===== config.mk =====
export PLATFORM = ihp-sg13g2
export DESIGN_NAME = ram_arbiter
export DESIGN_NICKNAME = d
export VERILOG_FILES = /design/src/rtl/ram_arbiter_pkg.sv /design/src/rtl/ram_arbiter_rr_select2.sv /design/src/rtl/ram_arbiter.sv
export SDC_FILE = /design/constraint.sdc
export NUM_CORES = 1
export LEC_CHECK = 0
export ABC_AREA = 1
export ABC_CLOCK_PERIOD_IN_PS = 1600
export BUFFER_PORTS_ARGS = -buffer_cell sg13g2_buf_2
export CAP_MARGIN = 25
export CORE_AREA = 35 35 169 172
export DETAILED_ROUTE_END_ITERATION = 12
export DIE_AREA = 0 0 204 207
export PLACE_DENSITY = 0.71
export SLEW_MARGIN = 5
export SYNTH_ARGS = -nofsm -noshare
export SYNTH_HDL_FRONTEND = slang
export SYNTH_SLANG_ARGS = --single-unit

===== constraint.sdc =====
create_clock -name clk -period 1.6 [get_ports clk]
set_input_delay 0.24 -clock clk [delete_from_list [all_inputs] [get_ports clk]]
set_output_delay 0.24 -clock clk [all_outputs]
set_load 0.03 [all_outputs]

===== src/rtl/ram_arbiter_pkg.sv =====
// ============================================================================
// ram_arbiter_pkg : shared state encoding and port indices for ram_arbiter
// Revision: 1.0
// ============================================================================
`default_nettype none

package ram_arbiter_pkg;

    typedef enum logic [1:0] {
        IDLE  = 2'd0,
        LOCK0 = 2'd1,
        LOCK1 = 2'd2
    } arb_state_e;

    localparam logic PORT_CPU    = 1'b0;
    localparam logic PORT_LOADER = 1'b1;

endpackage

`default_nettype wire


===== src/rtl/ram_arbiter_rr_select2.sv =====
// ============================================================================
// rr_select2 : combinational two-way round-robin picker with priority override
// Revision: 1.0
// ============================================================================
`default_nettype none

module rr_select2 (
    input  logic [1:0] req_i,
    input  logic       last_i,
    input  logic       force_en_i,
    input  logic       force_idx_i,
    output logic [1:0] gnt_o
);

    always_comb begin
        gnt_o = 2'b00;
        if (force_en_i) begin
            gnt_o[force_idx_i] = 1'b1;
        end else if (req_i == 2'b11) begin
            // Tie: the port that did not win last time goes now.
            gnt_o = last_i ? 2'b01 : 2'b10;
        end else begin
            gnt_o = req_i;
        end
    end

endmodule

`default_nettype wire


===== src/rtl/ram_arbiter.sv =====
// ============================================================================
// ram_arbiter : shares the single-port data RAM between CPU MEM stage and
//               loader with round-robin arbitration and bounded burst lock
// Revision: 1.0
// ============================================================================
`default_nettype none

module ram_arbiter
    import ram_arbiter_pkg::*;
#(
    parameter int RAM_ADDR_W = 16,
    parameter int DATA_W     = 32,
    parameter int MAX_BURST  = 4
) (
    input  logic                  clk,
    input  logic                  reset_n,
    input  logic                  m0_req,
    input  logic                  m0_we,
    input  logic                  m0_lock,
    input  logic [RAM_ADDR_W-1:0] m0_addr,
    input  logic [DATA_W-1:0]     m0_wdata,
    output logic                  m0_gnt,
    output logic                  m0_rvalid,
    output logic [DATA_W-1:0]     m0_rdata,
    input  logic                  m1_req,
    input  logic                  m1_we,
    input  logic                  m1_lock,
    input  logic [RAM_ADDR_W-1:0] m1_addr,
    input  logic [DATA_W-1:0]     m1_wdata,
    output logic                  m1_gnt,
    output logic                  m1_rvalid,
    output logic [DATA_W-1:0]     m1_rdata,
    output logic [RAM_ADDR_W-1:0] ram_address,
    output logic [DATA_W-1:0]     ram_write_data,
    output logic                  ram_wren,
    input  logic [DATA_W-1:0]     ram_data
);

    localparam logic [3:0] MAX_BURST_C = 4'(MAX_BURST);

    arb_state_e            state_q;
    logic                  last_gnt_q;
    logic [3:0]            burst_cnt_q;
    logic [3:0]            burst_cnt_d;
    logic                  rd_pend_q;
    logic                  rd_owner_q;
    logic [RAM_ADDR_W-1:0] addr_q;
    logic [DATA_W-1:0]     wdata_q;

    logic                  lock_st_w;
    logic                  lock_idx_w;
    logic                  owner_req_w;
    logic                  other_req_w;
    logic                  force_en_w;
    logic [1:0]            sel_gnt_w;
    logic [1:0]            gnt_w;
    logic                  any_gnt_w;
    logic                  win_idx_w;
    logic                  win_we_w;
    logic                  win_lock_w;
    logic [RAM_ADDR_W-1:0] win_addr_w;
    logic [DATA_W-1:0]     win_wdata_w;

    assign lock_st_w   = (state_q != IDLE);
    assign lock_idx_w  = (state_q == LOCK1);
    assign owner_req_w = lock_idx_w ? m1_req : m0_req;
    assign other_req_w = lock_idx_w ? m0_req : m1_req;

    // The lock owner keeps priority until saturated, and even past that
    // while the other port stays quiet.
    assign force_en_w  = lock_st_w && owner_req_w &&
                         ((burst_cnt_q < MAX_BURST_C) || !other_req_w);

    rr_select2 u_rr_select2 (
        .req_i       ({m1_req, m0_req}),
        .last_i      (last_gnt_q),
        .force_en_i  (force_en_w),
        .force_idx_i (lock_idx_w),
        .gnt_o       (sel_gnt_w)
    );

    assign gnt_w       = reset_n ? sel_gnt_w : 2'b00;
    assign any_gnt_w   = |gnt_w;
    assign win_idx_w   = gnt_w[PORT_LOADER];
    assign win_we_w    = win_idx_w ? m1_we    : m0_we;
    assign win_lock_w  = win_idx_w ? m1_lock  : m0_lock;
    assign win_addr_w  = win_idx_w ? m1_addr  : m0_addr;
    assign win_wdata_w = win_idx_w ? m1_wdata : m0_wdata;

    assign m0_gnt         = gnt_w[PORT_CPU];
    assign m1_gnt         = gnt_w[PORT_LOADER];
    assign ram_wren       = any_gnt_w & win_we_w;
    assign ram_address    = any_gnt_w ? win_addr_w  : addr_q;
    assign ram_write_data = any_gnt_w ? win_wdata_w : wdata_q;

    assign m0_rvalid = reset_n & rd_pend_q & (rd_owner_q == PORT_CPU);
    assign m1_rvalid = reset_n & rd_pend_q & (rd_owner_q == PORT_LOADER);
    assign m0_rdata  = m0_rvalid ? ram_data : '0;
    assign m1_rdata  = m1_rvalid ? ram_data : '0;

    assign burst_cnt_d = (burst_cnt_q < MAX_BURST_C) ? burst_cnt_q + 4'd1 : burst_cnt_q;

    always_ff @(posedge clk) begin
        if (!reset_n) begin
            state_q     <= IDLE;
            last_gnt_q  <= 1'b1;
            burst_cnt_q <= 4'd0;
            rd_pend_q   <= 1'b0;
            rd_owner_q  <= PORT_CPU;
            addr_q      <= '0;
            wdata_q     <= '0;
        end else begin
            rd_pend_q <= any_gnt_w & ~win_we_w;
            if (any_gnt_w) begin
                rd_owner_q <= win_idx_w;
                last_gnt_q <= win_idx_w;
                addr_q     <= win_addr_w;
                wdata_q    <= win_wdata_w;
            end
            unique case (state_q)
                IDLE: begin
                    if (any_gnt_w && win_lock_w) begin
                        state_q     <= win_idx_w ? LOCK1 : LOCK0;
                        burst_cnt_q <= 4'd1;
                    end else begin
                        burst_cnt_q <= 4'd0;
                    end
                end
                LOCK0, LOCK1: begin
                    if (any_gnt_w && (win_idx_w == lock_idx_w) && win_lock_w) begin
                        burst_cnt_q <= burst_cnt_d;
                    end else begin
                        state_q     <= IDLE;
                        burst_cnt_q <= 4'd0;
                    end
                end
                default: begin
                    state_q     <= IDLE;
                    burst_cnt_q <= 4'd0;
                end
            endcase
        end
    end

endmodule

`default_nettype wire


==> flow_metrics.py, run 1 <==
metrics = {
    "yosys": {
        "syn_area_mm2": 0.00697,
        "yosysWarnings": 1,
        "ys_seq_elements": 57,
        "syn_avg_cell_area_um2": 13.9,
        "syn_inst": 503,
        "synth_cell_type_count": 24,
        "yosysSeqAreaShare_pct": 40.0,
    },
    "global_route": {
        "grt_pass1_vias": 4573,
        "antenna_found_initial": 0,
        "grt_max_degree": 17,
        "gr-usage-all-layers_pct": 7.76,
        "grt_pass1_wl_mm": 35.8,
        "overflow": 0,
    },
    "floorplanning": {
        "core_mm2": 0.0177,
        "die_h_um": 207,
        "ios": 253,
        "start_util_pct": 39.4,
        "row_count": 35,
        "tap_cells": 0,
        "die_area_mm2": 0.0422,
        "dieWidth_um": 204,
    },
    "clocking": {
        "insertion_delay_ps": 330,
        "clk_path_buf_depth": 2,
        "postCtsHoldBufs": 0,
        "cts_tree": "built",
        "clockRootBuffer": "buf_4",
        "cts_made_buffers": 17,
        "clock_sinks": 57,
        "cts.clk_slew.worst_paths_ps": 30,
        "htreeDepth": 4,
    },
    "layout": {
        "area_growth_pct": 81.1,
        "design_area_mm2": 0.0126,
        "final_cells": 964,
        "layout-drive-gt1-share_pct": 44.2,
        "fillers": 833,
        "multi_input_area_mm2": 0.00349,
        "seq_area_mm2": 0.00280,
        "diodes": 0,
        "nets": 1095,
    },
    "place": {
        "placed_area_mm2": 0.0100,
        "place_hpwl_mm": 21.4,
        "place_ws_ps": -89.1,
        "portBuffers": 252,
        "dp_cells": 866,
        "place_congestion": 0.654,
    },
    "timing": {
        "finalCriticalPeriod_ps": 1940,
        "finalHoldViolCount": 0,
        "finalSetupViolations": 55,
        "slew_headroom_pct": 92.6,
        "rsz0062_at_grt": "true",
        "timing.hold.ws_ps": 162,
        "fmax_mhz": 515,
        "setup_ws_ps": -342,
        "drv_slew": 0,
        "worst_slew_pin_slew_ps": 186,
        "fanout_violations": 1,
        "clock_skew_ps": 4.04,
        "fin_crit_sh_pct": 121,
    },
    "critical_path": {
        "crit_arrival_ps": 1700,
        "cp-end-kind": "output port",
        "crit_fanout": 8,
        "criticalPathCategory": "reg -> out",
        "worst-endpoint-required_ps": 1360,
        "start_kind": "register",
    },
    "detailed_routing": {
        "wl_mm": 27.1,
        "route.detailed.drc": 0,
        "drt_iter0_drc": 239,
        "vias": 4643,
        "routedWlPerCell_um": 28.1,
        "firstDrtPassIters": 4,
        "antenna_left": 0,
        "via_per_inst": 4.82,
    },
    "power_and_ir_drop": {
        "p_total_mw": 8.00,
        "irDropWorstVdd_v": 0.00803,
        "power_density_mw_per_mm2": 634,
        "p_leak_nw": 456,
    },
    "run_status": {
        "status": "finished with violations",
        "violations": "fanout limit, setup timing",
    },
    "flow_run": {
        "cap_violations": 0,
    },
    "worst_hold_path": {
        "hp-class": "in -> reg",
    },
}
==> Yosys cell counts <==
cell type | instances | area share [%]
a21o_1 | 1 | 0.18
a21oi_1 | 2 | 0.26
a21oi_2 | 48 | 10
and2_1 | 49 | 6.4
buf_1 | 12 | 1.2
buf_2 | 1 | 0.13
buf_4 | 7 | 1.5
buf_8 | 16 | 5.4
dfrbpq_1 | 57 | 40
inv_1 | 40 | 3.1
inv_4 | 1 | 0.16
nand2_1 | 24 | 2.5
nand2_2 | 6 | 0.94
nand2b_1 | 49 | 6.4
nand3_1 | 8 | 1.0
nand3b_1 | 1 | 0.18
nand4_1 | 1 | 0.16
nor2_1 | 122 | 13
nor2_2 | 1 | 0.16
nor2b_1 | 3 | 0.39
nor2b_2 | 2 | 0.36
o21ai_1 | 50 | 6.5
tiehi | 1 | 0.10
xor2_1 | 1 | 0.21
==> timing repair <==
action                                  in CTS  in global routing
endpoints found under the setup margin      49                 67
resized for setup                          129                 94
hold endpoints to repair                     0                  0
setup buffers                               53                 51
gates cloned                                 0                  0
pin swaps                                   13                 26
==> power breakdown <==
group	internal, mW	switching (mW)
Combinational	2.34	2.01
Clock	0.764	0.454
Sequential	2.35	0.0822
==> final timing paths <==
| check | start | end | slack, ps | depth (start not counted) |
|---|---|---|---|---|
| max | state_q[0]$_SDFFE_PN0P_ | ram_write_data[6] | -340 | 13 |
| min reg2reg | rd_owner_q$_SDFFE_PN0P_ | rd_owner_q$_SDFFE_PN0P_ | 320 | 2 |
| min | reset_n | wdata_q[31]$_SDFF_PN0_ | 160 | 2 |
| max reg2reg | state_q[0]$_SDFFE_PN0P_ | wdata_q[28]$_SDFF_PN0_ | -310 | 20 |
==> flip-flops by register name, summed over array words and instances (netlist names) <==
name and flops:
wdata_q 32, rd_owner_q 1, burst_cnt_q 4, state_q 2
rd_pend_q 1, addr_q 16, last_gnt_q 1
==> kinds of logic (layout without fill, tap and decap cells) <==
logic type | count (synthesis) | in the layout | synth area share [%]
and+or+nand+nor | 266 | 266 | 31.2
AOI/OAI and AO/OA | 101 | 101 | 16.9
buffers and inverters | 77 | 482 | 11.5
DFF | 57 | 57 | 40.0
other | 1 | 57 | 0.104
xor gates and xnor gates | 1 | 1 | 0.208
==> critical path, cell delays in order, from the launching register on <==
cell and delay (ps):
dfrbpq_2 210, inv_4 40, nand3_1 90, nand2_2 60, nand3_1 120, nand3_1 110
buf_1 100, nand2_2 90, buf_2 100, buf_8 90, buf_16 90, buf_2 80
a21oi_2 90, buf_8 100
==> placed cells by master, fill, tap and decap left out <==
| cell | instances |
|---|---|
| nor2b_1 | 3 |
| nand3b_1 | 1 |
| buf_4 | 6 |
| buf_16 | 18 |
| nand2_1 | 19 |
| buf_1 | 104 |
| a21o_1 | 1 |
| inv_4 | 1 |
| and2_1 | 49 |
| nand4_1 | 1 |
| tiehi | 57 |
| buf_2 | 222 |
| a21oi_1 | 2 |
| a21oi_2 | 48 |
| nor2_1 | 93 |
| nor2_2 | 30 |
| xor2_1 | 1 |
| buf_8 | 84 |
| dfrbpq_2 | 3 |
| dfrbpq_1 | 54 |
| nand2b_1 | 49 |
| o21ai_1 | 50 |
| nand3_1 | 8 |
| nor2b_2 | 2 |
| nand2_2 | 11 |
| inv_2 | 1 |
| inv_1 | 46 |
==> cell type report <==
class | instances | share of cell area, %
sequential | 57 | 22.2
timing repair buffer | 417 | 41.7
clock buffer | 17 | 3.10
multi-input combinational | 368 | 27.7
tie | 57 | 3.28
inverter | 41 | 1.82
clock inverter | 7 | 0.302
==> stage by stage <==
step | util (%) | setup TNS (ps)
after floorplan | - | 0
after global placement | 56.4 | -1050
after detailed placement | 56.4 | -1360
after CTS | 66.1 | -11840
after global routing | 71.3 | -22510
final | 71.3 | -14330
==> routing by layer <==
layer | track usage, % | vias up | wire length [um]
Metal1 | - | 2474 | -
Metal2 | 19.6 | 2055 | 14800
Metal3 | 12.1 | 112 | 11400
Metal4 | 0.259 | 2 | 844
Metal5 | 0 | - | 6
(Power assumes the default switching activity.)
==> run 2: changes to the inputs <==
CTS_BUF_LIST = sg13g2_buf_16   (was not set)
CTS_CLUSTER_SIZE = 6   (was not set)
RECOVER_POWER = 100   (was not set)
==> run 2 against run 1 <==
Against the previous run: the flow still finishes with violations (fanout limit, setup timing); power increased by 11%; first-iteration DRC count increased by 8.8%; clock power increased by 72%; largest power group unchanged; worst setup slack improved by 140 ps; global-route usage increased by 0.19 points; cell count decreased by 1.1%; cell area increased by 1.7%; routed wire length increased by 0.42%; critical path type unchanged; critical path depth unchanged; worst hold slack improved by 120 ps; die area unchanged.
==> flow_metrics.py, run 2 (synthesis results as in run 1) <==
metrics = {
    "timing": {
        "finalCriticalPeriod_ps": 1800,
        "drv_slew": 0,
        "setup_ws_ps": -205,
        "slew_headroom_pct": 92.8,
        "rsz0062_at_grt": "true",
        "clock_skew_ps": 5.54,
        "worst_slew_pin_slew_ps": 181,
        "fmax_mhz": 554,
        "fin_crit_sh_pct": 113,
        "fanout_violations": 1,
        "finalSetupViolations": 51,
        "finalHoldViolCount": 0,
    },
    "floorplanning": {
        "die_h_um": 207,
        "ios": 253,
        "core_mm2": 0.0177,
        "tap_cells": 0,
        "dieWidth_um": 204,
        "start_util_pct": 39.4,
        "die_area_mm2": 0.0422,
        "row_count": 35,
    },
    "critical_path": {
        "r2r-start": "state_q[0]$_SDFFE_PN0P_",
        "cp-end-kind": "output port",
        "ff2ff_setup_slack_ps": -180,
        "reg2regPathDepth": 18,
        "start_kind": "register",
        "crit_arrival_ps": 1560,
        "crit_fanout": 7,
        "r2r-end": "wdata_q[28]$_SDFF_PN0_",
        "worst-endpoint-required_ps": 1360,
        "criticalPathCategory": "reg -> out",
    },
    "detailed_routing": {
        "antenna_left": 0,
        "wl_mm": 27.2,
        "route.detailed.drc": 0,
        "firstDrtPassIters": 4,
        "via_per_inst": 4.86,
        "drt_iter0_drc": 260,
        "vias": 4631,
        "routedWlPerCell_um": 28.5,
    },
    "power_and_ir_drop": {
        "irDropWorstVdd_v": 0.0107,
        "clkPwrFrac_pct": 23.5,
        "p_int_mw": 6.25,
        "power_switching_mw": 2.67,
        "p_seq_share_pct": 27.4,
        "p_leak_nw": 452,
        "p_sw_share_pct": 29.9,
        "p_total_mw": 8.92,
        "p_comb_share_pct": 49.1,
        "power_density_mw_per_mm2": 694,
    },
    "clocking": {
        "insertion_delay_ps": 210,
        "clockRootBuffer": "buf_16",
        "cts_made_buffers": 17,
        "clk_path_buf_depth": 2,
        "htreeDepth": 4,
        "postCtsHoldBufs": 0,
        "clock_sinks": 57,
        "cts_tree": "built",
        "cts.clk_slew.worst_paths_ps": 20,
    },
    "layout": {
        "layout-drive-gt1-share_pct": 44.4,
        "layout_commonest_cell": "buf_2",
        "layout_common_cells": "buf_2 (218), buf_1 (98), nor2_1 (91)",
        "largest_reg_flops": 32,
        "diodes": 0,
        "area_growth_pct": 84.1,
        "top_regs": "wdata_q x32, addr_q x16, burst_cnt_q x4",
        "nets": 1084,
        "top_register": "wdata_q",
        "fillers": 810,
    },
    "global_route": {
        "overflow": 0,
        "gr-usage-all-layers_pct": 7.95,
        "grt_pass1_vias": 4591,
        "grt_max_degree": 17,
        "antenna_found_initial": 0,
        "grt_pass1_wl_mm": 36.7,
    },
    "run_status": {
        "violations": "fanout limit, setup timing",
        "status": "finished with violations",
    },
    "place": {
        "place_hpwl_mm": 21.4,
        "portBuffers": 252,
        "place_congestion": 0.654,
        "place_ws_ps": -89.1,
    },
    "worst_hold_path": {
        "hp-start": "reset_n",
        "hp-class": "in -> reg",
        "hold_depth": 2,
        "hold_end": "addr_q[15]$_SDFF_PN0_",
    },
    "flow_run": {
        "cap_violations": 0,
    },
}
-- run 2: changes by cell type in the layout (fill, tap and decap cells not counted), sizes merged --
cell / before / now
buf: 434 / 423
-- run 2: through the flow --
stage	setup TNS [ps]	utilization [%]	cell area (um2)	cells	hold WS (ps)
detailed placement	-1360	56.4	10000	866	292
finish	-6530	72.5	12800	953	281
CTS	-5690	68.5	12100	948	279
global placement	-1050	56.4	10000	866	292
floorplan	0	-	7380	559	277
global route	-11620	72.5	12800	953	286
-- run 2: worst max-delay path: stages, from the launching register on --
cell      delay (ps)
dfrbpq_2         200
inv_4             40
nand3_1           80
nand2_2           60
nand3_1          130
nand3_1          110
buf_1            100
nand2_2          100
buf_8            130
buf_16            80
buf_16            70
a21oi_2           80
buf_2            100
buf_8             80
-- run 2: power groups by stage --
| stage | Clock (mW) | Combinational (mW) | Sequential, mW |
|---|---|---|---|
| final | 2.10 | 4.37 | 2.44 |
| after global routing | 2.19 | 4.65 | 2.46 |
| after CTS | 2.13 | 3.81 | 2.42 |
| after detailed placement | 0 | 2.74 | 2.43 |
| after global placement | 0 | 2.69 | 2.43 |
| after floorplan | 0 | 1.76 | 2.41 |
-- run 2: cell type report --
cell class | instances | area, um2 | area share [%]
Tie cell | 57 | 414 | 3.22
Multi-Input combinational cell | 368 | 3500 | 27.2
Sequential cell | 57 | 2800 | 21.8
Timing Repair Buffer | 406 | 5090 | 39.6
Clock inverter | 7 | 38.1 | 0.297
Inverter | 41 | 232 | 1.81
Clock buffer | 17 | 771 | 6.01
-- run 2: routing by layer --
layer / wire (um) / global-route usage [%] / vias up
Metal1: - / - / 2451
Metal2: 15000 / 20.3 / 2039
Metal3: 11200 / 12.2 / 138
Metal4: 993 / 0.259 / 3
Metal5: 4 / 0 / -
-- run 2: worst max path at each step --
stage | start | depth (start not counted) | slack (ps) | end
after floorplan | reset_n | 6 | 150 | m0_rdata[10]
after global placement | m0_req | 13 | -60 | ram_write_data[0]
after detailed placement | m0_req | 13 | -90 | ram_write_data[1]
after CTS | state_q[0]$_SDFFE_PN0P_ | 12 | -140 | ram_write_data[28]
after global routing | state_q[0]$_SDFFE_PN0P_ | 14 | -290 | ram_write_data[28]
final | state_q[0]$_SDFFE_PN0P_ | 13 | -200 | ram_write_data[28]
-- run 2: timing repair --
| action | CTS | global route |
|---|---|---|
| setup buffers | 58 | 42 |
| setup endpoints to repair | 49 | 70 |
| resized for setup | 131 | 98 |
| pin swaps | 16 | 24 |
